`config.mk`:
```
export PLATFORM = asap7
export DESIGN_NAME = vend_controller_flat
export DESIGN_NICKNAME = d
export VERILOG_FILES = /design/src/rtl/vend_pkg.sv /design/src/rtl/vend_if.sv /design/src/rtl/vend_payout.sv /design/src/rtl/vend_controller.sv /design/src/flat_wrapper.sv
export SDC_FILE = /design/constraint.sdc
export NUM_CORES = 1
export LEC_CHECK = 0
export BUFFER_PORTS_ARGS = -buffer_cell BUFx2_ASAP7_75t_R
export CORE_MARGIN = 1
export CORE_UTILIZATION = 45
export CORNER = WC
export DETAILED_ROUTE_END_ITERATION = 12
export GPL_TIMING_DRIVEN = 0
export PLACE_DENSITY = 0.65
export SLEW_MARGIN = 30
export SYNTH_ARGS = -nofsm -noshare
export SYNTH_HDL_FRONTEND = slang
export SYNTH_HIERARCHICAL = 1
export SYNTH_MINIMUM_KEEP_SIZE = 0
export SYNTH_SLANG_ARGS = --single-unit
```
`constraint.sdc`:
```
# times in ps, capacitances in fF
create_clock -name i_clk -period 1960 [get_ports i_clk]
set_input_delay 98 -clock i_clk [delete_from_list [all_inputs] [get_ports i_clk]]
set_output_delay 98 -clock i_clk [all_outputs]
set_load 2 [all_outputs]
```
`src/rtl/vend_pkg.sv`:
```
// vend_pkg: state encoding, coin values and one-hot coin decode for vend_controller
package vend_pkg;
  typedef enum logic [1:0] {IDLE, COLLECT, VEND, PAYOUT} state_t;
  localparam int NICKLE_C = 5;
  localparam int DIME_C = 10;
  localparam int QUARTER_C = 25;
  typedef struct packed {
    logic valid;
    logic [4:0] value;
  } coin_t;
  function automatic coin_t coin_decode(input logic n, input logic d, input logic q);
    coin_t c;
    c.valid = (n ^ d ^ q) & ~(n & d & q);
    c.value = q ? 5'(QUARTER_C) : (d ? 5'(DIME_C) : 5'(NICKLE_C));
    return c;
  endfunction
endpackage

```
`src/rtl/vend_if.sv`:
```
// vend_if: coin acceptor, soda dispenser and change dispenser signals of vend_controller
interface vend_if #(parameter int CREDIT_W = 7);
  logic i_nickle, i_dime, i_quarter, i_cancel, i_soda_ack, i_coin_ack;
  logic o_soda, o_coin_valid, o_coin_dime, o_coin_reject, o_busy;
  logic [CREDIT_W-1:0] o_credit;
  modport master(
    output i_nickle, i_dime, i_quarter, i_cancel, i_soda_ack, i_coin_ack,
    input o_soda, o_coin_valid, o_coin_dime, o_coin_reject, o_busy, o_credit
  );
  modport slave(
    input i_nickle, i_dime, i_quarter, i_cancel, i_soda_ack, i_coin_ack,
    output o_soda, o_coin_valid, o_coin_dime, o_coin_reject, o_busy, o_credit
  );
endinterface

```
`src/rtl/vend_payout.sv`:
```
// vend_payout: change-dispenser handshake, pays loaded credit out one dime/nickel per ack
module vend_payout import vend_pkg::*; #(
  parameter int CREDIT_W = 7
) (
  input  logic                i_clk,
  input  logic                i_rst,
  input  logic                i_load,
  input  logic [CREDIT_W-1:0] i_credit,
  input  logic                i_coin_ack,
  output logic                o_coin_valid,
  output logic                o_coin_dime,
  output logic [CREDIT_W-1:0] o_credit,
  output logic                o_done
);
  localparam logic [CREDIT_W-1:0] DIME_V = CREDIT_W'(DIME_C);
  localparam logic [CREDIT_W-1:0] NICKLE_V = CREDIT_W'(NICKLE_C);
  logic r_active;
  logic [CREDIT_W-1:0] r_credit;
  logic w_take;
  assign w_take = r_active & i_coin_ack;
  assign o_coin_valid = r_active;
  assign o_coin_dime = r_active & (r_credit >= DIME_V);
  assign o_credit = r_credit;
  assign o_done = w_take & (r_credit <= DIME_V);
  always_ff @(posedge i_clk) begin
    if (i_rst) begin
      r_active <= 1'b0;
      r_credit <= '0;
    end else if (i_load) begin
      r_active <= 1'b1;
      r_credit <= i_credit;
    end else if (w_take) begin
      r_active <= ~o_done;
      r_credit <= r_credit - (o_coin_dime ? DIME_V : NICKLE_V);
    end
  end
endmodule

```
`src/rtl/vend_controller.sv`:
```
// vend_controller: coin credit, vend and change sequencer; VEND_TIMEOUT_EN adds inactivity auto-refund
module vend_controller import vend_pkg::*; #(
  parameter int PRICE = 20,
  parameter int CREDIT_W = 7,
  parameter int TIMEOUT_CYC = 1000
) (
  input logic i_clk,
  input logic i_rst,
  vend_if.slave bus
);
  localparam logic [CREDIT_W-1:0] PRICE_V = CREDIT_W'(PRICE);
  if (PRICE <= 0 || PRICE % 5 != 0 || PRICE > 100) begin : g_bad_price
    $error("PRICE must be a non-zero multiple of 5, at most 100");
  end
  if (TIMEOUT_CYC < 2) begin : g_bad_timeout
    $error("TIMEOUT_CYC must be at least 2");
  end
  state_t r_state, w_next;
  logic [CREDIT_W-1:0] r_credit, w_credit, w_sum, w_pay_credit;
  logic r_reject, w_cancel, w_accept, w_load, w_done;
  coin_t w_coin;
  assign w_coin = coin_decode(bus.i_nickle, bus.i_dime, bus.i_quarter);
  assign w_accept = w_coin.valid & (r_state == IDLE || r_state == COLLECT);
  assign w_sum = r_credit + CREDIT_W'(w_coin.value);
`ifdef VEND_TIMEOUT_EN
  localparam int TW = $clog2(TIMEOUT_CYC);
  logic [TW-1:0] r_timer;
  always_ff @(posedge i_clk) begin
    r_timer <= (i_rst || w_accept || r_state != COLLECT) ? '0 : r_timer + 1'b1;
  end
  assign w_cancel = bus.i_cancel | (r_state == COLLECT && r_timer == TW'(TIMEOUT_CYC - 1));
`else
  assign w_cancel = bus.i_cancel;
`endif
  // coin is credited before cancel is considered; reaching the price wins over cancel
  always_comb begin
    w_next = r_state;
    w_credit = r_credit;
    w_load = 1'b0;
    unique case (r_state)
      IDLE, COLLECT: begin
        if (w_accept && w_sum >= PRICE_V) begin
          w_next = VEND;
          w_credit = w_sum - PRICE_V;
        end else if (w_accept) begin
          w_credit = w_sum;
          w_next = w_cancel ? PAYOUT : COLLECT;
          w_load = w_cancel;
        end else if (w_cancel && r_state == COLLECT) begin
          w_next = PAYOUT;
          w_load = 1'b1;
        end
      end
      VEND: begin
        if (bus.i_soda_ack) begin
          w_next = (|r_credit) ? PAYOUT : IDLE;
          w_load = |r_credit;
        end
      end
      PAYOUT: begin
        if (w_done) begin
          w_next = IDLE;
          w_credit = '0;
        end
      end
      default: w_next = IDLE;
    endcase
  end
  always_ff @(posedge i_clk) begin
    if (i_rst) begin
      r_state <= IDLE;
      r_credit <= '0;
      r_reject <= 1'b0;
    end else begin
      r_state <= w_next;
      r_credit <= w_credit;
      r_reject <= (bus.i_nickle | bus.i_dime | bus.i_quarter) & ~w_accept;
    end
  end
  vend_payout #(.CREDIT_W(CREDIT_W)) u_payout (
    .i_clk       (i_clk),
    .i_rst       (i_rst),
    .i_load      (w_load),
    .i_credit    (w_credit),
    .i_coin_ack  (bus.i_coin_ack),
    .o_coin_valid(bus.o_coin_valid),
    .o_coin_dime (bus.o_coin_dime),
    .o_credit    (w_pay_credit),
    .o_done      (w_done)
  );
  assign bus.o_soda = r_state == VEND;
  assign bus.o_busy = r_state == VEND || r_state == PAYOUT;
  assign bus.o_coin_reject = r_reject;
  assign bus.o_credit = (r_state == PAYOUT) ? w_pay_credit : r_credit;
endmodule

```
`src/flat_wrapper.sv`:
```
// flat-port wrapper written by rule: the top's interface ports become plain ports
module vend_controller_flat import vend_pkg::*;
#(
  parameter int PRICE = 20,
  parameter int CREDIT_W = 7,
  parameter int TIMEOUT_CYC = 1000
)
  (i_clk, i_rst, bus_i_nickle, bus_i_dime, bus_i_quarter, bus_i_cancel, bus_i_soda_ack, bus_i_coin_ack, bus_o_soda, bus_o_coin_valid, bus_o_coin_dime, bus_o_coin_reject, bus_o_busy, bus_o_credit);
  vend_if #(.CREDIT_W(CREDIT_W)) bus_i ();
  input logic i_clk;
  input logic i_rst;
  input wire logic [$bits(bus_i.i_nickle)-1:0] bus_i_nickle;
  input wire logic [$bits(bus_i.i_dime)-1:0] bus_i_dime;
  input wire logic [$bits(bus_i.i_quarter)-1:0] bus_i_quarter;
  input wire logic [$bits(bus_i.i_cancel)-1:0] bus_i_cancel;
  input wire logic [$bits(bus_i.i_soda_ack)-1:0] bus_i_soda_ack;
  input wire logic [$bits(bus_i.i_coin_ack)-1:0] bus_i_coin_ack;
  output wire logic [$bits(bus_i.o_soda)-1:0] bus_o_soda;
  output wire logic [$bits(bus_i.o_coin_valid)-1:0] bus_o_coin_valid;
  output wire logic [$bits(bus_i.o_coin_dime)-1:0] bus_o_coin_dime;
  output wire logic [$bits(bus_i.o_coin_reject)-1:0] bus_o_coin_reject;
  output wire logic [$bits(bus_i.o_busy)-1:0] bus_o_busy;
  output wire logic [$bits(bus_i.o_credit)-1:0] bus_o_credit;
  assign bus_i.i_nickle = bus_i_nickle;
  assign bus_i.i_dime = bus_i_dime;
  assign bus_i.i_quarter = bus_i_quarter;
  assign bus_i.i_cancel = bus_i_cancel;
  assign bus_i.i_soda_ack = bus_i_soda_ack;
  assign bus_i.i_coin_ack = bus_i_coin_ack;
  assign bus_o_soda = bus_i.o_soda;
  assign bus_o_coin_valid = bus_i.o_coin_valid;
  assign bus_o_coin_dime = bus_i.o_coin_dime;
  assign bus_o_coin_reject = bus_i.o_coin_reject;
  assign bus_o_busy = bus_i.o_busy;
  assign bus_o_credit = bus_i.o_credit;
  vend_controller #(.PRICE(PRICE), .CREDIT_W(CREDIT_W), .TIMEOUT_CYC(TIMEOUT_CYC)) u_core (.i_clk(i_clk), .i_rst(i_rst), .bus(bus_i));
endmodule
```
`asap7_excerpts/config.mk`:
```
# Some lines of asap7/config.mk
# The design's config.mk overrides what is set with ?=.
export DONT_USE_CELLS          = *x1p*_ASAP7* *xp*_ASAP7*
export DONT_USE_CELLS          += SDF* ICG*
export IO_PLACER_H             ?= M4
export IO_PLACER_V             ?= M5
export MIN_ROUTING_LAYER       ?= M2
export MIN_CLK_ROUTING_LAYER   ?= M4
export MAX_ROUTING_LAYER       ?= M7
```
`asap7_excerpts/tech.lef`:
```
# Some lines of asap7/lef/asap7_tech_1x_201209.lef
LAYER M2
  TYPE ROUTING ;
  DIRECTION HORIZONTAL ;
  WIDTH 0.018 ;
  PITCH 0.045 0.036 ;
END M2
LAYER M3
  TYPE ROUTING ;
  DIRECTION VERTICAL ;
  PITCH 0.036 ;
  WIDTH 0.018 ;
END M3
LAYER M4
  TYPE ROUTING ;
  DIRECTION HORIZONTAL ;
  PITCH 0.048 ;
  WIDTH 0.024 ;
END M4
LAYER M5
  TYPE ROUTING ;
  DIRECTION VERTICAL ;
  PITCH 0.048 ;
  WIDTH 0.024 ;
END M5
LAYER M6
  TYPE ROUTING ;
  DIRECTION HORIZONTAL ;
  PITCH 0.064 ;
  WIDTH 0.032 ;
END M6
LAYER M7
  TYPE ROUTING ;
  DIRECTION VERTICAL ;
  PITCH 0.064 ;
  WIDTH 0.032 ;
  TYPE ROUTING ;
  DIRECTION VERTICAL ;
END M7
# Some lines of asap7/lef/asap7sc7p5t_28_R_1x_220121a.lef
SITE asap7sc7p5t
  CLASS CORE ;
  SIZE 0.054 BY 0.270 ;
END asap7sc7p5t
```
`asap7_excerpts/setRC.tcl`:
```
# Some lines of asap7/setRC.tcl
# Resistance in kohm and capacitance in fF, per um of wire. Final timing uses extracted values instead.
set_layer_rc -layer M2 -resistance 4.62311E-02 -capacitance 1.84542E-01
set_layer_rc -layer M3 -resistance 3.63251E-02 -capacitance 1.53955E-01
set_layer_rc -layer M4 -resistance 2.03083E-02 -capacitance 1.89434E-01
set_layer_rc -layer M5 -resistance 1.93005E-02 -capacitance 1.71593E-01
set_layer_rc -layer M6 -resistance 1.18619E-02 -capacitance 1.76146E-01
set_layer_rc -layer M7 -resistance 1.25311E-02 -capacitance 1.47030E-01
set_wire_rc -signal -resistance 3.23151E-02 -capacitance 1.73323E-01
set_wire_rc -clock -resistance 5.13971E-02 -capacitance 1.44549E-01
```
`asap7_excerpts/cells.lib`:
```
/* Parts of the Liberty data used for synthesis and timing (excerpt, values as in the source).
   Cells: for some kinds of gate, the type with the most total area after synthesis. It also covers
   part of the worst setup path after layout. Delay tables are given for some arcs of that path. Of
   an arc's conditions, only those that set its delay on the path are kept. All files have the units
   and conditions of the first. Other cells, attributes and tables are omitted. */
/* asap7/lib/NLDM/asap7sc7p5t_AO_RVT_SS_nldm_211120.lib.gz */
library (asap7sc7p5t_AO_RVT_SS_nldm_211120) {
  delay_model : table_lookup;
  capacitive_load_unit (1,ff);
  leakage_power_unit : "1pW";
  time_unit : "1ps";
  voltage_unit : "1V";
  input_threshold_pct_fall : 50;
  input_threshold_pct_rise : 50;
  nom_temperature : 100;
  nom_voltage : 0.63;
  output_threshold_pct_fall : 50;
  output_threshold_pct_rise : 50;
  slew_lower_threshold_pct_fall : 10;
  slew_lower_threshold_pct_rise : 10;
  slew_upper_threshold_pct_fall : 90;
  slew_upper_threshold_pct_rise : 90;
  operating_conditions (PVT_0P63V_100C) {
    process : 1;
    temperature : 100;
    voltage : 0.63;
  }
  lu_table_template (delay_template_7x7_x1) {
    variable_1 : input_net_transition;
    variable_2 : total_output_net_capacitance;
  }
  cell (AO21x1_ASAP7_75t_R) {
    area : 0.08748;
    leakage_power () {
      value : 1595.57;
    }
    pin (Y) {
      direction : output;
      function : "(A1 * A2) + (B)";
    }
    pin (A1) {
      direction : input;
      capacitance : 0.514506;
    }
    pin (A2) {
      direction : input;
      capacitance : 0.528252;
    }
    pin (B) {
      direction : input;
      capacitance : 0.529141;
    }
  }
  cell (AO22x1_ASAP7_75t_R) {
    area : 0.13122;
    pin (Y) {
      direction : output;
      function : "(A1 * A2) + (B1 * B2)";
      timing () {
        related_pin : "B1";
        timing_sense : positive_unate;
        timing_type : combinational;
        when : "(!A1 * A2 * B2)";
        cell_fall (delay_template_7x7_x1) {
          index_1 ("5, 10, 20, 40, 80, 160, 320");
          index_2 ("0.72, 1.44, 2.88, 5.76, 11.52, 23.04, 46.08");
          values ( \
            "37.3348, 42.4118, 50.8744, 65.8239, 94.1806, 150.077, 261.527", \
            "38.6059, 43.6592, 52.1315, 67.0825, 95.4325, 151.338, 262.787", \
            "41.4585, 46.5315, 54.9973, 69.9591, 98.3097, 154.228, 265.68", \
            "47.8539, 52.953, 61.3617, 76.3129, 104.683, 160.618, 272.087", \
            "58.5757, 63.8016, 72.3839, 87.403, 115.818, 171.708, 283.161", \
            "73.2411, 78.7312, 87.6876, 102.851, 131.511, 187.557, 298.952", \
            "92.6955, 98.7728, 108.22, 124.109, 152.831, 209.077, 320.967" \
          );
        }
      }
    }
    pin (A1) {
      direction : input;
      capacitance : 0.347415;
    }
    pin (A2) {
      direction : input;
      capacitance : 0.380679;
    }
    pin (B1) {
      direction : input;
      capacitance : 0.36981;
    }
    pin (B2) {
      direction : input;
      capacitance : 0.395381;
    }
  }
}
/* asap7/lib/NLDM/asap7sc7p5t_OA_RVT_SS_nldm_211120.lib.gz */
library (asap7sc7p5t_OA_RVT_SS_nldm_211120) {
  lu_table_template (delay_template_7x7_x1) {
    variable_1 : input_net_transition;
    variable_2 : total_output_net_capacitance;
  }
  cell (OA21x2_ASAP7_75t_R) {
    area : 0.10206;
    leakage_power () {
      value : 2495.68;
    }
    pin (Y) {
      direction : output;
      function : "(A1 * B) + (A2 * B)";
      timing () {
        related_pin : "A2";
        timing_sense : positive_unate;
        timing_type : combinational;
        cell_fall (delay_template_7x7_x1) {
          index_1 ("5, 10, 20, 40, 80, 160, 320");
          index_2 ("1.44, 2.88, 5.76, 11.52, 23.04, 46.08, 92.16");
          values ( \
            "36.3542, 41.6425, 50.3107, 65.4492, 93.8916, 149.887, 261.491", \
            "37.5115, 42.8057, 51.4947, 66.6282, 95.089, 151.069, 262.691", \
            "40.2472, 45.5464, 54.2292, 69.3836, 97.8438, 153.856, 265.462", \
            "46.4492, 51.7218, 60.1648, 75.3019, 103.77, 159.76, 271.35", \
            "56.8295, 62.3002, 71.2346, 86.4536, 114.849, 170.728, 282.341", \
            "70.5312, 76.339, 85.5369, 101.148, 129.934, 185.633, 297.183", \
            "88.6394, 95.0506, 104.884, 120.912, 149.792, 206.081, 318.103" \
          );
        }
      }
    }
    pin (A1) {
      direction : input;
      capacitance : 0.513005;
    }
    pin (A2) {
      direction : input;
      capacitance : 0.542924;
    }
    pin (B) {
      direction : input;
      capacitance : 0.531608;
    }
  }
}
/* asap7/lib/NLDM/asap7sc7p5t_SEQ_RVT_SS_nldm_220123.lib */
library (asap7sc7p5t_SEQ_RVT_SS_nldm_220123) {
  lu_table_template (delay_template_7x7) {
    variable_1 : input_net_transition;
    variable_2 : total_output_net_capacitance;
  }
  cell (DFFHQNx1_ASAP7_75t_R) {
    area : 0.2916;
    leakage_power () {
      value : 3148.24;
    }
    pin (QN) {
      direction : output;
      function : "IQN";
      timing () {
        related_pin : "CLK";
        timing_sense : non_unate;
        timing_type : rising_edge;
        cell_rise (delay_template_7x7) {
          index_1 ("5, 10, 20, 40, 80, 160, 320");
          index_2 ("0.72, 1.44, 2.88, 5.76, 11.52, 23.04, 46.08");
          values ( \
            "68.8935, 76.5347, 89.0468, 110.158, 148.157, 222.098, 369.315", \
            "70.7005, 78.3365, 90.8545, 111.962, 149.964, 223.905, 371.122", \
            "74.3807, 82.0118, 94.5251, 115.641, 153.635, 227.579, 374.803", \
            "81.1795, 88.81, 101.323, 122.435, 160.434, 234.392, 381.591", \
            "91.51, 99.1698, 111.686, 132.8, 170.79, 244.732, 391.961", \
            "106.218, 113.873, 126.389, 147.51, 185.513, 259.439, 406.666", \
            "126.752, 134.408, 146.944, 168.06, 206.058, 280.033, 427.459" \
          );
        }
      }
    }
    pin (CLK) {
      direction : input;
      capacitance : 0.446638;
    }
    pin (D) {
      direction : input;
      capacitance : 0.524726;
    }
    ff (IQN,IQNN) {
      clocked_on : "CLK";
      next_state : "!D";
    }
  }
}
/* asap7/lib/NLDM/asap7sc7p5t_SIMPLE_RVT_SS_nldm_211120.lib.gz */
library (asap7sc7p5t_SIMPLE_RVT_SS_nldm_211120) {
  cell (AND2x2_ASAP7_75t_R) {
    area : 0.08748;
    leakage_power () {
      value : 2258.46;
    }
    pin (Y) {
      direction : output;
      function : "(A * B)";
    }
    pin (A) {
      direction : input;
      capacitance : 0.447496;
    }
    pin (B) {
      direction : input;
      capacitance : 0.490388;
    }
  }
  cell (XNOR2x2_ASAP7_75t_R) {
    area : 0.16038;
    leakage_power () {
      value : 3279.96;
    }
    pin (Y) {
      direction : output;
      function : "(A * B) + (!A * !B)";
    }
    pin (A) {
      direction : input;
      capacitance : 0.902191;
    }
    pin (B) {
      direction : input;
      capacitance : 0.858791;
    }
  }
}
```
# Cells and area after synthesis, for the excerpt's cell types
synth_cell_usage:
  columns: ["cell", "count", "area_um2"]
  rows:
  - ["DFFHQNx1", 18, 5.249]
  - ["AO21x1", 23, 2.012]
  - ["AND2x2", 16, 1.400]
  - ["OA21x2", 13, 1.327]
  - ["XNOR2x2", 8, 1.283]
  - ["AO22x1", 5, 0.656]
  - ["other types (32)", 141, 13.836]
  - ["all cells", 224, 25.763]

# Worst setup path after layout, arc by arc
# With extracted wires. A load is pins plus wire; the timer also models wire resistance, so a delay can differ from the table's value at that load.
layout_launch:
  path_type: "register to register"
  launch_clk_at_ps: 65.7
layout_arcs:
  columns: ["cell", "arc", "edge_in_out", "wire_delay_in_ps", "in_slew_ps", "load_cap_fF", "arc_delay_ps"]
  rows:
  - ["DFFHQNx1", "CLK->QN", "rise->rise", 0.0, 48.6, 5.53, 122.6]
  - ["INVx1", "A->Y", "rise->fall", 0.9, 96.9, 4.29, 56.5]
  - ["AO21x1", "B->Y", "fall->fall", 0.4, 66.8, 0.48, 42.5]
  - ["AO32x1", "B1->Y", "fall->fall", 0.0, 14.2, 0.55, 43.5]
  - ["AO22x1", "B1->Y", "fall->fall", 0.1, 17.6, 1.65, 47.0]
  - ["FAx1", "CI->CON", "fall->rise", 0.2, 27.7, 2.19, 53.5]
  - ["FAx1", "CON->SN", "rise->fall", 0.0, 92.7, 1.12, 38.6]
  - ["INVx1", "A->Y", "fall->rise", 0.1, 59.5, 2.36, 38.9]
  - ["AND4x2", "A->Y", "rise->rise", 0.2, 48.9, 2.50, 65.0]
  - ["AOI211x1", "B->Y", "rise->fall", 0.3, 35.0, 1.83, 27.6]
  - ["OA21x2", "A2->Y", "fall->fall", 0.2, 52.3, 1.35, 49.3]
  - ["AO32x1", "A2->Y", "fall->fall", 0.2, 17.9, 0.81, 45.8]
  - ["BUFx2", "A->Y", "fall->fall", 0.1, 19.2, 1.16, 31.8]
  - ["INVx1", "A->Y", "fall->rise", 0.1, 13.4, 4.62, 37.8]
  - ["OR2x2", "A->Y", "rise->rise", 0.5, 72.4, 0.43, 44.6]
  - ["OA211x2", "B->Y", "rise->rise", 0.0, 12.9, 0.68, 37.6]
  - ["BUFx3", "A->Y", "rise->rise", 0.1, 18.2, 0.59, 24.3]
layout_capture:
  arrival_time_ps: 875.7
  t_required_ps: 2008.4
  setup_slack_ps: 1132.7

==> impl_metrics.ini <==
[outcome]
outcome = completed

[logic_synthesis]
synth.distinct_cells = 38
yosysTopAreaCellShare_pct = 20.4
synth_fp_nets = 233
synthCells = 224
yosys_most_used_dff = DFFHQNx1
synth.top_cells.by_count = INVx1 (24), AO21x1 (23), DFFHQNx1 (18), AND2x2 (16), NOR2x1 (14)
synthTopCellsByArea = DFFHQNx1 (20%), AO21x1 (7.8%), AND2x2 (5.4%)
synth_area_um2 = 25.8
ys_ff_latch = 18
synth_top_cell_by_area = DFFHQNx1
synth-seq-area-share_pct = 20.4
synth_most_common_cell = INVx1
synthArstFlopShare_pct = 0
syn_area_per_cell_um2 = 0.115
synth_warnings = 34

[placed_design]
dpl.hpwl_um = 397
place_congestion = 0.528
place_ws_ps = 1133
io_buffer_count = 18

[sta]
fin_ws_ps = 1133
rsz0062_at_grt = false
slew_viol_final = 0
finClkSkew_ps = 5.50
max_slew.worst_pin.slew_ps = 104
fin_tns_setup_ps = 0
relSlewSlack_pct = 67.6
hold_viol_final = 0
finalCritPeriodShare_pct = 42.2
fmax_mhz = 1210
setup_viol = 0
fin_crit_ps = 827

[critical_path]
cp.required_ps = 2008
cp-end-kind = register
arrival_ps = 876
cp_max_fo = 7
path_class = reg2reg
critPathLaunchType = register

[die]
row_count = 27
die_y_um = 9.57
die_w_um = 9.57
core_area_um2 = 54.7
die-area_um2 = 91.5
start_util_pct = 47.1
ios = 20

[finish]
fillerInstances = 341
area_delta_synth_final_pct = 12.5
num_antenna_cells = 0
multiInputGateArea_um2 = 17.8
fin_nets = 256
final_util_pct = 53.0
drive_above_1_share_pct = 43.5
final-seq-area_um2 = 5.25

[drt]
ant_nets = 0
wl_per_cell_um = 1.58
vias_per_cell = 6.51
drt_iter0_markers = 30
wl_m2_um = 186
vias = 1954
routed_wl_um = 475
drt_pre_antenna_iters = 3
wl_m3_um = 256
drc = 0
m4WireLength_um = 21

[global_route]
grt.total_usage_pct = 6.70
grt_start_max_net_pins = 11
overflow = 0
grt_pass1_wl_um = 794
grt_pass1_vias = 1803

[clock_tree]
clkLatencyLatePin_ps = 66
hold_buffers = 0
tritoncts = done
cts_setup_buffers = 0
cts.clk_slew.worst_paths_ps = 49
cts_buffers = 3
cts_resized = 0
clock_sinks = 18
clock-root-buffer = BUFx2
clockBufferDepth = 2
cts-htree-levels = 1

[pwr]
leakagePower_nw = 365
vdd_drop_max_mv = 0.502
p_per_area_nw_per_um2 = 2360
p_total_w = 0.0000685

[job]
cap_violations = 0

[min_path]
hold_class = in2reg
[routing by layer]
| metal | part of all wire (%) | GRT usage [%] | vias up |
|---|---|---|---|
| M1 | - | - | 809 |
| M2 | 39 | 14.1 | 1066 |
| M3 | 54 | 15.2 | 68 |
| M4 | 4.4 | 0.597 | 11 |
| M5 | 2.3 | 1.97 | 0 |
| M6 | 0 | 0 | 0 |
| M7 | 0 | 0 | - |
[cell type report]
class / instances / area share [%]
well taps: 54 / 5.43
plain buffers: 15 / 5.13
inverters: 27 / 4.23
flip-flops and latches: 18 / 18.1
multi-input cells: 164 / 61.4
repair buffers: 18 / 4.53
clock buffers: 4 / 1.16
[worst paths after layout]
| check | slack [ps] | from | endpoint | cells after the start |
|---|---|---|---|---|
| min reg2reg | 122 | u_core/r_state[0]$_SDFFE_PP0P_ | u_core/r_state[0]$_SDFFE_PP0P_ | 2 |
| min | 55 | i_rst | u_core/u_payout/o_coin_valid$_SDFFE_PP0P_ | 2 |
| max reg2reg | 1133 | u_core/r_credit[3]$_SDFF_PP0_ | u_core/u_payout/o_credit[1]$_SDFFE_PP0P_ | 15 |
| max | 1133 | u_core/r_credit[3]$_SDFF_PP0_ | u_core/u_payout/o_credit[1]$_SDFFE_PP0P_ | 15 |
[state kept, by name (all words and copies together), names as in the netlist]
register and cells:
u_core/u_payout/o_credit 7, u_core/r_state 2, u_core/bus.o_coin_reject 1, u_core/u_payout/o_coin_valid 1, u_core/r_credit 7
[worst max-delay path, stage by stage (launching register included)]
cell and delay, ps:
DFFHQNx1 123, INVx1 56, AO21x1 43, AO32x1 43, AO22x1 47, FAx1 92, INVx1 39, AND4x2 65
AOI211x1 28, OA21x2 49, AO32x1 46, BUFx2 32, INVx1 38, OR2x2 45, OA211x2 38, BUFx3 24
[placed cells by master, fill, tap and decap left out, types with 8 or more instances in the layout]
cell | netlist | routed
AO21x1 | 23 | 23
AND2x2 | 16 | 16
DFFHQNx1 | 18 | 18
BUFx2 | 6 | 27
NAND2x1 | 11 | 11
OA21x2 | 13 | 13
NOR2x1 | 14 | 14
XNOR2x2 | 8 | 8
INVx1 | 24 | 24
[kinds of logic (layout without fill, tap and decap cells)]
group	Yosys count	after routing	share of synthesized area [%]
buf+inv	42	64	10.5
simple gates	73	73	26.1
flops	18	18	20.4
fa+ha+maj	2	2	1.30
xor+xnor	14	14	8.94
compound gates	75	75	32.8
[power by group]
| group | switching, W | leakage, nW | internal (W) | total, W |
|---|---|---|---|---|
| logic | 0.0000218 | 311 | 0.0000251 | 0.0000473 |
| clock network | 0.00000261 | 4.71 | 0.00000195 | 0.00000457 |
| registers | 0.00000321 | 48.9 | 0.0000134 | 0.0000167 |
[per-stage QoR]
step           hold slack, ps  cells  instance area, um2
2_1_floorplan            92.8    224                25.8
3_3_place_gp              121    296                28.6
3_5_place_dp              120    296                28.6
4_1_cts                  54.1    300                29.0
5_1_grt                  53.8    300                29.0
6_report                 55.0    300                29.0
No activity file was read; power rests on OpenSTA's default activity.
